### config.mk
export PLATFORM = asap7
export DESIGN_NAME = oam_dma_flat
export DESIGN_NICKNAME = d
export VERILOG_FILES = /design/src/rtl/oam_dma_if.sv /design/src/rtl/oam_dma.sv /design/src/flat_wrapper.sv
export SDC_FILE = /design/constraint.sdc
export NUM_CORES = 1
export LEC_CHECK = 0
export ABC_CLOCK_PERIOD_IN_PS = 362
export BUFFER_PORTS_ARGS = -buffer_cell BUFx2_ASAP7_75t_R
export CORE_ASPECT_RATIO = 0.7
export CORE_MARGIN = 2
export CORE_UTILIZATION = 30
export CORNER = BC
export CTS_BUF_LIST = BUFx16f_ASAP7_75t_R
export DETAILED_ROUTE_END_ITERATION = 16
export HOLD_SLACK_MARGIN = 15.0
export PLACE_DENSITY = 0.6
export SETUP_SLACK_MARGIN = 10.0
export SLEW_MARGIN = 30
export SYNTH_ARGS = -nofsm -noshare
export SYNTH_HDL_FRONTEND = slang
export SYNTH_SLANG_ARGS = --single-unit
### constraint.sdc
# times in ps, capacitances in fF
create_clock -name clk -period 362 [get_ports clk]
set_clock_uncertainty 10 [all_clocks]
set_input_delay 72.4 -clock clk [delete_from_list [all_inputs] [get_ports clk]]
set_output_delay 72.4 -clock clk [all_outputs]
set_load 10 [all_outputs]
### src/rtl/oam_dma_if.sv
`default_nettype none
// ============================================================================
//  Module      : oam_dma_if
//  Description : CPU-side, memory-side and ppu-register-side bus bundle for
//                the sprite DMA engine.
//  Revision    : 1.0  initial release
// ============================================================================
interface oam_dma_if;
  logic [15:0] cpu_addr;
  logic [7:0]  cpu_data_i;
  logic        cpu_wr;
  logic        cpu_rdy;
  logic [15:0] dma_addr;
  logic        dma_rd;
  logic [7:0]  dma_data_i;
  logic        ppu_cs;
  logic        ppu_rw;
  logic [2:0]  ppu_addr;
  logic [7:0]  ppu_data_o;
  logic        busy;
  logic        done;

  // master: the DMA engine; slave: the surrounding CPU/memory/ppu system
  modport master (
    input  cpu_addr, cpu_data_i, cpu_wr, dma_data_i,
    output cpu_rdy, dma_addr, dma_rd, ppu_cs, ppu_rw, ppu_addr, ppu_data_o,
           busy, done
  );

  modport slave (
    output cpu_addr, cpu_data_i, cpu_wr, dma_data_i,
    input  cpu_rdy, dma_addr, dma_rd, ppu_cs, ppu_rw, ppu_addr, ppu_data_o,
           busy, done
  );
endinterface
`default_nettype wire

### src/rtl/oam_dma.sv
`default_nettype none
// ============================================================================
//  Module      : oam_dma
//  Description : Sprite DMA engine. A CPU write to the DMA register halts the
//                CPU and copies one page of CPU memory into OAM via OAMDATA.
//  Revision    : 1.0  initial release
// ============================================================================
module oam_dma #(
  parameter logic [15:0] DMA_REG_ADDR = 16'h4014,
  parameter logic [2:0]  OAMDATA_IDX  = 3'd4,
  parameter int          XFER_LEN     = 256
) (
  input  wire logic  clk,
  input  wire logic  rst_n,
  oam_dma_if.master  bus
);

  localparam logic [2:0] c_st_idle  = 3'd0;
  localparam logic [2:0] c_st_halt  = 3'd1;
  localparam logic [2:0] c_st_align = 3'd2;
  localparam logic [2:0] c_st_read  = 3'd3;
  localparam logic [2:0] c_st_write = 3'd4;
  localparam logic [2:0] c_st_done  = 3'd5;

  localparam logic [7:0] c_last_cnt = 8'(XFER_LEN - 1);

  logic [2:0] r_state;
  logic [2:0] w_state_nxt;
  logic [7:0] r_cnt;
  logic [7:0] r_page;
  logic [7:0] r_last_data;
  logic       r_parity;
  logic       w_trigger;
  logic       w_last_byte;

  assign w_trigger   = bus.cpu_wr && (bus.cpu_addr == DMA_REG_ADDR);
  assign w_last_byte = (r_cnt == c_last_cnt);

  // State register plus the small datapath that travels with it
  always_ff @(posedge clk or negedge rst_n) begin
    if (!rst_n) begin
      r_state     <= c_st_idle;
      r_cnt       <= '0;
      r_page      <= '0;
      r_last_data <= '0;
      r_parity    <= 1'b0;
    end else begin
      r_state  <= w_state_nxt;
      r_parity <= ~r_parity;
      if ((r_state == c_st_idle) && w_trigger) begin
        r_page <= bus.cpu_data_i;
        r_cnt  <= '0;
      end
      if (r_state == c_st_write) begin
        r_last_data <= bus.dma_data_i;
        r_cnt       <= w_last_byte ? 8'd0 : r_cnt + 8'd1;
      end
    end
  end

  always_comb begin
    w_state_nxt = r_state;
    case (r_state)
      c_st_idle:  if (w_trigger) w_state_nxt = c_st_halt;
      // A HALT on an even cycle would put READ on an odd one; pad by one
      c_st_halt:  w_state_nxt = r_parity ? c_st_read : c_st_align;
      c_st_align: w_state_nxt = c_st_read;
      c_st_read:  w_state_nxt = c_st_write;
      c_st_write: w_state_nxt = w_last_byte ? c_st_done : c_st_read;
      c_st_done:  w_state_nxt = c_st_idle;
      default:    w_state_nxt = c_st_idle;
    endcase
  end

  always_comb begin
    bus.cpu_rdy    = 1'b1;
    bus.busy       = 1'b0;
    bus.done       = 1'b0;
    bus.dma_rd     = 1'b0;
    bus.dma_addr   = '0;
    bus.ppu_cs     = 1'b0;
    bus.ppu_rw     = 1'b1;
    bus.ppu_addr   = '0;
    bus.ppu_data_o = r_last_data;
    case (r_state)
      c_st_halt, c_st_align: begin
        bus.cpu_rdy = 1'b0;
        bus.busy    = 1'b1;
      end
      c_st_read: begin
        bus.cpu_rdy  = 1'b0;
        bus.busy     = 1'b1;
        bus.dma_rd   = 1'b1;
        bus.dma_addr = {r_page, r_cnt};
      end
      c_st_write: begin
        bus.cpu_rdy    = 1'b0;
        bus.busy       = 1'b1;
        bus.ppu_cs     = 1'b1;
        bus.ppu_rw     = 1'b0;
        bus.ppu_addr   = OAMDATA_IDX;
        bus.ppu_data_o = bus.dma_data_i;
      end
      c_st_done: bus.done = 1'b1;
      default: ;
    endcase
  end

endmodule
`default_nettype wire

### src/flat_wrapper.sv
// flat-port wrapper written by rule: the top's interface ports become plain ports
module oam_dma_flat 
#(
  parameter logic [15:0] DMA_REG_ADDR = 16'h4014,
  parameter logic [2:0]  OAMDATA_IDX  = 3'd4,
  parameter int          XFER_LEN     = 256
)
  (clk, rst_n, bus_cpu_addr, bus_cpu_data_i, bus_cpu_wr, bus_dma_data_i, bus_cpu_rdy, bus_dma_addr, bus_dma_rd, bus_ppu_cs, bus_ppu_rw, bus_ppu_addr, bus_ppu_data_o, bus_busy, bus_done);
  oam_dma_if bus_i ();
  input  wire logic clk;
  input  wire logic rst_n;
  input wire logic [$bits(bus_i.cpu_addr)-1:0] bus_cpu_addr;
  input wire logic [$bits(bus_i.cpu_data_i)-1:0] bus_cpu_data_i;
  input wire logic [$bits(bus_i.cpu_wr)-1:0] bus_cpu_wr;
  input wire logic [$bits(bus_i.dma_data_i)-1:0] bus_dma_data_i;
  output wire logic [$bits(bus_i.cpu_rdy)-1:0] bus_cpu_rdy;
  output wire logic [$bits(bus_i.dma_addr)-1:0] bus_dma_addr;
  output wire logic [$bits(bus_i.dma_rd)-1:0] bus_dma_rd;
  output wire logic [$bits(bus_i.ppu_cs)-1:0] bus_ppu_cs;
  output wire logic [$bits(bus_i.ppu_rw)-1:0] bus_ppu_rw;
  output wire logic [$bits(bus_i.ppu_addr)-1:0] bus_ppu_addr;
  output wire logic [$bits(bus_i.ppu_data_o)-1:0] bus_ppu_data_o;
  output wire logic [$bits(bus_i.busy)-1:0] bus_busy;
  output wire logic [$bits(bus_i.done)-1:0] bus_done;
  assign bus_i.cpu_addr = bus_cpu_addr;
  assign bus_i.cpu_data_i = bus_cpu_data_i;
  assign bus_i.cpu_wr = bus_cpu_wr;
  assign bus_i.dma_data_i = bus_dma_data_i;
  assign bus_cpu_rdy = bus_i.cpu_rdy;
  assign bus_dma_addr = bus_i.dma_addr;
  assign bus_dma_rd = bus_i.dma_rd;
  assign bus_ppu_cs = bus_i.ppu_cs;
  assign bus_ppu_rw = bus_i.ppu_rw;
  assign bus_ppu_addr = bus_i.ppu_addr;
  assign bus_ppu_data_o = bus_i.ppu_data_o;
  assign bus_busy = bus_i.busy;
  assign bus_done = bus_i.done;
  oam_dma #(.DMA_REG_ADDR(DMA_REG_ADDR), .OAMDATA_IDX(OAMDATA_IDX), .XFER_LEN(XFER_LEN)) u_core (.clk(clk), .rst_n(rst_n), .bus(bus_i));
endmodule
==> impl_metrics.json, run 1 <==
{
  "fin_hold_ws_ps": 20.4,
  "path_delay_family": "buffers and inverters",
  "row_count": 27,
  "worst-endpoint-arrival_ps": 251,
  "cp_num_buf_inv": 3,
  "cts.sinks": 28,
  "hold_end": "u_core.r_parity",
  "place_area_um2": 31.0,
  "period_needed_ps": 334,
  "core_um2": 77.9,
  "grt_first_pass_wirelength_um": 885,
  "fin_ws_ps": 28.2,
  "min-delay-start": "u_core.r_parity",
  "r2r_start": "u_core.r_state[0]",
  "crit_type": "register to output port",
  "avgViaCountPerCell": 5.77,
  "ir_worst_vdd_mv": 4.58,
  "htreeDepth": 1,
  "syn_area_um2": 24.4,
  "die_w_um": 14.8,
  "cts-root-buf": "BUFx16f",
  "fin_cells": 327,
  "grt_overflow": 0,
  "hold_violations": 0,
  "reg2reg_depth": 6,
  "fin_setup_tns_ps": 0,
  "cp_slowest_cell": "DFFASRHQNx1",
  "hp-class": "register to register",
  "postLayoutCoreUtil_pct": 41.1,
  "port_buffers": 65,
  "setup-violations-final": 0,
  "cts.repair.resized": 0,
  "dr.pass1.iters": 4,
  "multi_input_area_um2": 11.4,
  "crit_required_ps": 280,
  "m3_length_um": 243,
  "drc": 0,
  "ctsHoldBuffers": 0,
  "initial_utilization_pct": 31.3,
  "whs_path_depth": 0,
  "yosysWarningCount": 1,
  "place_hpwl_um": 460,
  "wirelength_um": 576,
  "rrSetupSlack_ps": 102,
  "final_cell_area_um2": 32.0,
  "ff_latch_area_um2": 10.6,
  "ant_nets": 0,
  "drt_iter0_drc": 26,
  "grt.total_usage_pct": 4.01,
  "final_cell_mix": "BUFx2 (65), INVx1 (29), DFFASRHQNx1 (28), TIEHIx1 (28), NOR2x1 (25)",
  "die_area_um2": 171,
  "synth_cells": 187,
  "wl_m4_um": 61,
  "cp-start-kind": "register",
  "grt_max_degree": 29,
  "cts.path.max_buffers": 2,
  "fp.dieH_um": 11.5,
  "wl_per_cell_um": 1.76,
  "leakage_nw": 16.5,
  "ios": 68,
  "status": "finished, final reports clean",
  "vias": 1888,
  "p_per_area_nw_per_um2": 21900,
  "cpPeakStageDelay_ps": 62,
  "final_nets": 309,
  "max_clock_freq_mhz": 3000,
  "numCtsBuffers": 3,
  "path_clk_slew_ps": 10,
  "seq_area_frac_synth_pct": 43.5,
  "antenna_cells": 0,
  "dp.cells": 323,
  "layout_commonest_cell": "BUFx2",
  "grt_pass1_vias": 1748,
  "syn_to_final_growth_pct": 31.2,
  "final_layout_size_suffix_gt1_share_pct": 38.1,
  "cts_setup_buffers": 0,
  "worstMarginPinSlew_ps": 150,
  "place_congestion": 0.533,
  "slew_headroom_pct": 53.3,
  "synth_area_per_cell_um2": 0.131,
  "wl_m2_um": 226,
  "period_share_pct": 92.2,
  "ys_ff_latch": 28,
  "maxCapViolations": 0,
  "preCtsSetupSlack_ps": 60.5,
  "worstSetupEndpointType": "output port",
  "finalMaxSlewViolations": 0,
  "clock_latency_ps": 29,
  "tritoncts": "done",
  "rr_endpoint": "u_core.r_cnt[7]",
  "fin_total_pwr_mw": 0.701,
  "ys_types": 27,
  "fill_cells": 421,
  "path_max_fanout": 22,
  "rsz0062_at_grt": "false",
  "crit_chain": "NAND2x1 -> OR2x2 -> INVx1 -> BUFx3 -> BUFx2"
}
## metal layers
layer | track usage [%] | share of wire, % | up-vias
M7 | 0 | 0 | -
M5 | 1.58 | 7.6 | 0
M2 | 8.40 | 39 | 990
M6 | 0 | 0 | 0
M1 | - | - | 756
M4 | 2.73 | 11 | 44
M3 | 7.11 | 42 | 98
## final cells by class
| cell class | instances | area share (%) |
|---|---|---|
| clock buffers | 3 | 3.00 |
| tie cells | 30 | 4.09 |
| repair buffers | 66 | 15.1 |
| flip-flops and latches | 28 | 33.1 |
| clock inverters | 1 | 0.182 |
| multi-input cells | 116 | 35.7 |
| well taps | 54 | 4.91 |
| inverters | 29 | 3.96 |
## synth_stat cells
cell         instances  share of area (%)
AND2x2              13                4.7
AND3x1               5                1.8
AND4x1              10                4.2
AND5x1               4                1.9
AO21x1               7                2.5
AO21x2               2               0.84
AO221x2              2                1.3
AO32x2               1               0.54
AOI21x1             10                4.8
BUFx2               10                3.0
BUFx6f               2                1.2
DFFASRHQNx1         28                 43
INVx1               29                5.2
NAND2x1              9                3.2
NOR2x1              25                9.0
NOR3x1               1               0.66
OA21x2              10                4.2
OR2x2                2               0.72
OR3x1                6                2.1
OR3x2                1               0.42
OR4x1                4                1.7
OR5x1                1               0.48
OR5x2                1               0.54
TIEHIx1              1               0.18
TIELOx1              1               0.18
XNOR2x2              1               0.66
XOR2x2               1               0.66
## how the worst max path moves through the flow
stage                      start           endpoint  slack [ps]  cells after the start
3_3_place_gp   u_core.r_state[0]    bus_ppu_addr[2]          64                      5
3_5_place_dp   u_core.r_state[0]    bus_ppu_addr[2]          61                      5
2_1_floorplan  u_core.r_state[0]  bus_ppu_data_o[5]          82                      7
5_1_grt        u_core.r_state[0]    bus_ppu_addr[2]          16                      5
6_report       u_core.r_state[0]    bus_ppu_addr[2]          28                      5
4_1_cts        u_core.r_state[0]    bus_ppu_addr[2]          28                      5
## logic make-up after synthesis
| logic type | count (synthesis) | share of synthesized area [%] |
|---|---|---|
| XOR/XNOR | 2 | 1.31 |
| other | 2 | 0.358 |
| buffers and inverters | 41 | 9.37 |
| AO/OA/AOI/OAI | 32 | 14.1 |
| flip-flops | 28 | 43.5 |
| AND/OR/NAND/NOR | 82 | 31.3 |
## where the power goes
part / internal (mW) / switching (mW) / total [mW] / leakage (nW)
logic: 0.133 / 0.274 / 0.407 / 12.2
registers: 0.145 / 0.0306 / 0.175 / 3.29
clock network: 0.0767 / 0.0418 / 0.119 / 1.01
total: 0.354 / 0.346 / 0.701 / 16.5
## state kept, by name (all words and copies together) (netlist names)
| signal | cells |
|---|---|
| u_core.r_last_data | 8 |
| u_core.r_page | 8 |
| u_core.r_parity | 1 |
| u_core.r_cnt | 8 |
| u_core.r_state | 3 |
No activity file was read; power rests on OpenSTA's default activity.
==> run 2: changes to the inputs <==
--- a/config.mk
+++ b/config.mk
@@ -9,12 +9,12 @@
 export BUFFER_PORTS_ARGS = -buffer_cell BUFx2_ASAP7_75t_R
 export CORE_ASPECT_RATIO = 0.7
 export CORE_MARGIN = 2
-export CORE_UTILIZATION = 30
+export CORE_UTILIZATION = 45
 export CORNER = BC
 export CTS_BUF_LIST = BUFx16f_ASAP7_75t_R
 export DETAILED_ROUTE_END_ITERATION = 16
 export HOLD_SLACK_MARGIN = 15.0
-export PLACE_DENSITY = 0.6
+export PLACE_DENSITY = 0.8
 export SETUP_SLACK_MARGIN = 10.0
 export SLEW_MARGIN = 30
 export SYNTH_ARGS = -nofsm -noshare
==> impl_metrics.json, run 2 (synthesized netlist as in run 1, its figures left out) <==
{
  "path_max_fanout": 18,
  "hold_violations": 0,
  "cts.sinks": 28,
  "place_congestion": 0.536,
  "final_cell_mix": "BUFx2 (65), INVx1 (29), DFFASRHQNx1 (28), TIEHIx1 (28), NOR2x1 (25)",
  "crit_type": "register to output port",
  "row_count": 22,
  "switching_share_pct": 49.3,
  "die_w_um": 12.8,
  "dr.pass1.iters": 2,
  "p_per_area_nw_per_um2": 22000,
  "syn_to_final_growth_pct": 29.8,
  "path_clk_slew_ps": 9,
  "cts.repair.resized": 0,
  "period_needed_ps": 322,
  "fin_setup_tns_ps": 0,
  "final_nets": 309,
  "period_share_pct": 88.9,
  "port_buffers": 65,
  "fill_cells": 314,
  "rsz0062_at_grt": "false",
  "status": "finished, final reports clean",
  "cts.path.max_buffers": 2,
  "ctsHoldBuffers": 0,
  "grt_pass1_vias": 1741,
  "wl_m2_um": 195,
  "core_um2": 52.0,
  "power_frac_clock_pct": 16.4,
  "worstMarginPinSlew_ps": 140,
  "wirelength_um": 552,
  "grt_max_degree": 29,
  "fin_total_pwr_mw": 0.697,
  "setup-violations-final": 0,
  "clock_latency_ps": 29,
  "worst-endpoint-arrival_ps": 239,
  "dp.cells": 313,
  "crit_required_ps": 280,
  "grt_first_pass_wirelength_um": 870,
  "cp-start-kind": "register",
  "numCtsBuffers": 3,
  "place_hpwl_um": 451,
  "cp_num_buf_inv": 2,
  "grt.total_usage_pct": 5.17,
  "tritoncts": "done",
  "initial_utilization_pct": 47.0,
  "m3_length_um": 239,
  "drt_iter0_drc": 38,
  "p_switching_mw": 0.343,
  "wl_per_cell_um": 1.75,
  "vias": 1870,
  "critPathLaunch": "u_core.r_state[0]",
  "maxCapViolations": 0,
  "wl_m4_um": 69,
  "drc": 0,
  "final_layout_size_suffix_gt1_share_pct": 37.9,
  "cpPeakStageDelay_ps": 62,
  "ios": 68,
  "max_clock_freq_mhz": 3110,
  "cp_slowest_cell": "DFFASRHQNx1",
  "hp-class": "register to register",
  "power.internal_mw": 0.354,
  "power_frac_comb_pct": 58.4,
  "r2r_start": "u_core.r_state[0]",
  "die_area_um2": 130,
  "fp.dieH_um": 10.2,
  "cts_setup_buffers": 0,
  "ant_nets": 0,
  "avgViaCountPerCell": 5.92,
  "largest_registers": "u_core.r_cnt (8), u_core.r_last_data (8), u_core.r_page (8)",
  "crit_chain": "NAND2x1 -> OR2x2 -> INVx1 -> NOR2x1 -> AO21x1 -> BUFx2",
  "finalMaxSlewViolations": 0,
  "path_delay_family": "buffers and inverters",
  "grt_overflow": 0,
  "ir_worst_vdd_mv": 6.59,
  "slew_headroom_pct": 56.1,
  "min-delay-start": "u_core.r_parity",
  "p_seq_share_pct": 25.2,
  "leakage_nw": 16.5,
  "worstSetupEndpointType": "output port",
  "htreeDepth": 1,
  "cts-root-buf": "BUFx16f",
  "antenna_cells": 0,
  "layout_commonest_cell": "BUFx2",
  "fin_cells": 316
}
run 2: changes by cell type in the layout (fill, tap and decap cells not counted):
cell / delta
INVx2: -1
run 2: metrics by stage:
step	instance area (µm²)	hold slack [ps]	utilization, %	worst slack, ps
3_5_place_dp	30.7	20.0	59.1	74.0
6_report	31.7	21.0	61.0	40.1
3_3_place_gp	30.7	20.1	59.1	78.8
2_1_floorplan	25.6	18.3	-	81.7
4_1_cts	31.7	20.2	61.0	39.4
5_1_grt	31.7	22.5	61.0	28.4
run 2: final timing paths:
path | end | slack, ps | cells past startpoint
max | bus_ppu_data_o[5] | 40 | 6
min reg2reg | u_core.r_parity | 21 | 0
max reg2reg | u_core.r_cnt[7] | 134 | 5
min in group asynchronous | u_core.r_page[5] | 45 | 1
max in group asynchronous | u_core.r_last_data[0] | 275 | 1
min | u_core.r_parity | 21 | 0
run 2: metal layers:
metal / track usage [%] / share of wire (%)
M6: 0 / 0
M5: 2.24 / 8.7
M2: 10.7 / 35
M3: 9.38 / 43
M4: 3.10 / 13
M7: 0 / 0
run 2: power by group through the flow:
stage / Sequential (mW) / Clock, mW / Combinational, mW
global route: 0.178 / 0.120 / 0.420
global placement: 0.177 / 0 / 0.408
finish: 0.176 / 0.114 / 0.407
CTS: 0.176 / 0.115 / 0.410
detailed placement: 0.177 / 0 / 0.409
floorplan: 0.170 / 0 / 0.339
run 2: area by class of cell:
type / instances / area, µm² / share of cell area (%)
inverter: 29 / 1.27 / 4.00
clock buffer: 3 / 0.962 / 3.04
tie: 30 / 1.31 / 4.14
tap: 44 / 1.28 / 4.05
multi-input combinational: 116 / 11.4 / 36.1
sequential: 28 / 10.6 / 33.5
timing repair buffer: 66 / 4.83 / 15.2
==> run 3: changes to the inputs <==
--- a/config.mk
+++ b/config.mk
@@ -5,7 +5,7 @@
 export SDC_FILE = /design/constraint.sdc
 export NUM_CORES = 1
 export LEC_CHECK = 0
-export ABC_CLOCK_PERIOD_IN_PS = 362
+export ABC_CLOCK_PERIOD_IN_PS = 370
 export BUFFER_PORTS_ARGS = -buffer_cell BUFx2_ASAP7_75t_R
 export CORE_ASPECT_RATIO = 0.7
 export CORE_MARGIN = 2
==> constraint.sdc (replaced) <==
# times in ps, capacitances in fF
create_clock -name clk -period 370 [get_ports clk]
set_clock_uncertainty 10 [all_clocks]
set_input_delay 74 -clock clk [delete_from_list [all_inputs] [get_ports clk]]
set_output_delay 74 -clock clk [all_outputs]
set_load 10 [all_outputs]
==> impl_metrics.json, run 3 (synthesized netlist as in run 1, its figures left out) <==
{
  "cts_setup_buffers": 0,
  "vias": 1867,
  "cts.repair.resized": 0,
  "cp-start-kind": "register",
  "rsz0062_at_grt": "false",
  "period_share_pct": 86.8,
  "power_frac_comb_pct": 58.4,
  "dp.cells": 313,
  "use_m4_pct": 3.01,
  "cp_slowest_cell": "DFFASRHQNx1",
  "max_clock_freq_mhz": 3110,
  "ctsHoldBuffers": 0,
  "tritoncts": "done",
  "hp-class": "register to register",
  "fill_cells": 309,
  "power_frac_clock_pct": 16.5,
  "clock_latency_ps": 30,
  "fin_setup_tns_ps": 0,
  "final_cell_mix": "BUFx2 (65), INVx1 (29), DFFASRHQNx1 (28), TIEHIx1 (28), NOR2x1 (25)",
  "status": "finished, final reports clean",
  "cts-root-buf": "BUFx16f",
  "port_buffers": 65,
  "slew_headroom_pct": 55.4,
  "fin_cells": 316,
  "wirelength_um": 532,
  "ios": 68,
  "place_congestion": 0.538,
  "fin_ws_ps": 48.8,
  "switching_share_pct": 49.2,
  "grt_overflow": 0,
  "p_per_area_nw_per_um2": 21500,
  "layout_commonest_cell": "BUFx2",
  "core_um2": 52.0,
  "hold_violations": 0,
  "min-delay-start": "u_core.r_parity",
  "dr.pass1.iters": 3,
  "htreeDepth": 1,
  "row_count": 22,
  "place_hpwl_um": 443,
  "ant_nets": 0,
  "final_nets": 309,
  "fp.dieH_um": 10.2,
  "period_needed_ps": 321,
  "finalMaxSlewViolations": 0,
  "drt_iter0_drc": 41,
  "hold_end": "u_core.r_parity",
  "cpPeakStageDelay_ps": 63,
  "r2r_start": "u_core.r_state[0]",
  "initial_utilization_pct": 47.0,
  "rrSetupSlack_ps": 144,
  "worst-endpoint-arrival_ps": 237,
  "largest_registers": "u_core.r_cnt (8), u_core.r_last_data (8), u_core.r_page (8)",
  "path_max_fanout": 18,
  "grt_first_pass_wirelength_um": 835,
  "wl_per_cell_um": 1.68,
  "die_w_um": 12.8,
  "syn_to_final_growth_pct": 29.8,
  "rr_endpoint": "u_core.r_cnt[7]",
  "use_m3_pct": 9.02,
  "avgViaCountPerCell": 5.91,
  "p_seq_share_pct": 25.2,
  "final_layout_size_suffix_gt1_share_pct": 37.9,
  "grt.total_usage_pct": 4.95,
  "grt_max_degree": 29,
  "preCtsSetupSlack_ps": 82.4,
  "grt-busiest-layer": "M2",
  "worstSetupEndpointType": "output port",
  "grt_pass1_vias": 1711,
  "grt_util_m2_pct": 10.2,
  "setup-violations-final": 0,
  "fin_hold_ws_ps": 20.7,
  "drc": 0,
  "postLayoutCoreUtil_pct": 61.0,
  "numCtsBuffers": 3,
  "ir_worst_vdd_mv": 6.36,
  "worstMarginPinSlew_ps": 143,
  "crit_chain": "NAND2x1 -> OR2x2 -> INVx1 -> NOR2x1 -> AO21x1 -> BUFx2",
  "die_area_um2": 130,
  "crit_required_ps": 286,
  "maxCapViolations": 0,
  "leakage_nw": 16.5,
  "reg2reg_depth": 5,
  "power.internal_mw": 0.346,
  "path_clk_slew_ps": 11,
  "whs_path_depth": 0,
  "antenna_cells": 0,
  "p_switching_mw": 0.335,
  "cts.path.max_buffers": 2,
  "cts.sinks": 28,
  "crit_type": "register to output port"
}
-- run 3: cell counts in the layout (fill, tap and decap cells not counted) --
Identical to the previous run, type by type.
-- run 3: how the worst max path moves through the flow --
stage | startpoint | end | slack (ps)
CTS | u_core.r_state[0] | bus_ppu_data_o[6] | 49
floorplan | u_core.r_state[0] | bus_ppu_data_o[5] | 88
global route | u_core.r_state[0] | bus_ppu_data_o[6] | 38
finish | u_core.r_state[0] | bus_ppu_data_o[6] | 49
detailed placement | u_core.r_state[0] | bus_ppu_data_o[6] | 82
global placement | u_core.r_state[2] | bus_dma_rd | 85
-- run 3: power by group through the flow --
stage | Sequential [mW] | Clock, mW | Combinational (mW)
2_1_floorplan | 0.167 | 0 | 0.332
3_3_place_gp | 0.173 | 0 | 0.399
3_5_place_dp | 0.174 | 0 | 0.400
4_1_cts | 0.172 | 0.113 | 0.401
5_1_grt | 0.174 | 0.117 | 0.412
6_report | 0.171 | 0.112 | 0.398
-- run 3: final cells by class --
class / instances / area, µm² / area share, %
repair buffers: 66 / 4.83 / 15.2
well taps: 44 / 1.28 / 4.05
multi-input cells: 116 / 11.4 / 36.1
clock buffers: 3 / 0.962 / 3.04
inverters: 29 / 1.27 / 4.00
tie cells: 30 / 1.31 / 4.14
flip-flops and latches: 28 / 10.6 / 33.5
-- run 3: layer usage --
layer / routed length, µm / up-vias / share of wire (%)
M5: 48 / 0 / 9.0
M4: 70 / 42 / 13
M1: - / 755 / -
M7: 0 / - / 0
M2: 189 / 951 / 36
M6: 0 / 0 / 0
M3: 223 / 119 / 42
-- run 3: critical path, delay by kind of cell (launching register included) --
family                 cells  cell delay (ps)
buffers and inverters      2               68
DFF                        1               63
and+or+nand+nor            3               53
AOI/OAI and AO/OA          1               20
-- run 3: per-stage QoR --
stage | area, µm² | power [mW]
5_1_grt | 31.7 | 0.703
4_1_cts | 31.7 | 0.686
6_report | 31.7 | 0.681
2_1_floorplan | 25.6 | 0.499
3_3_place_gp | 30.7 | 0.572
3_5_place_dp | 30.7 | 0.574
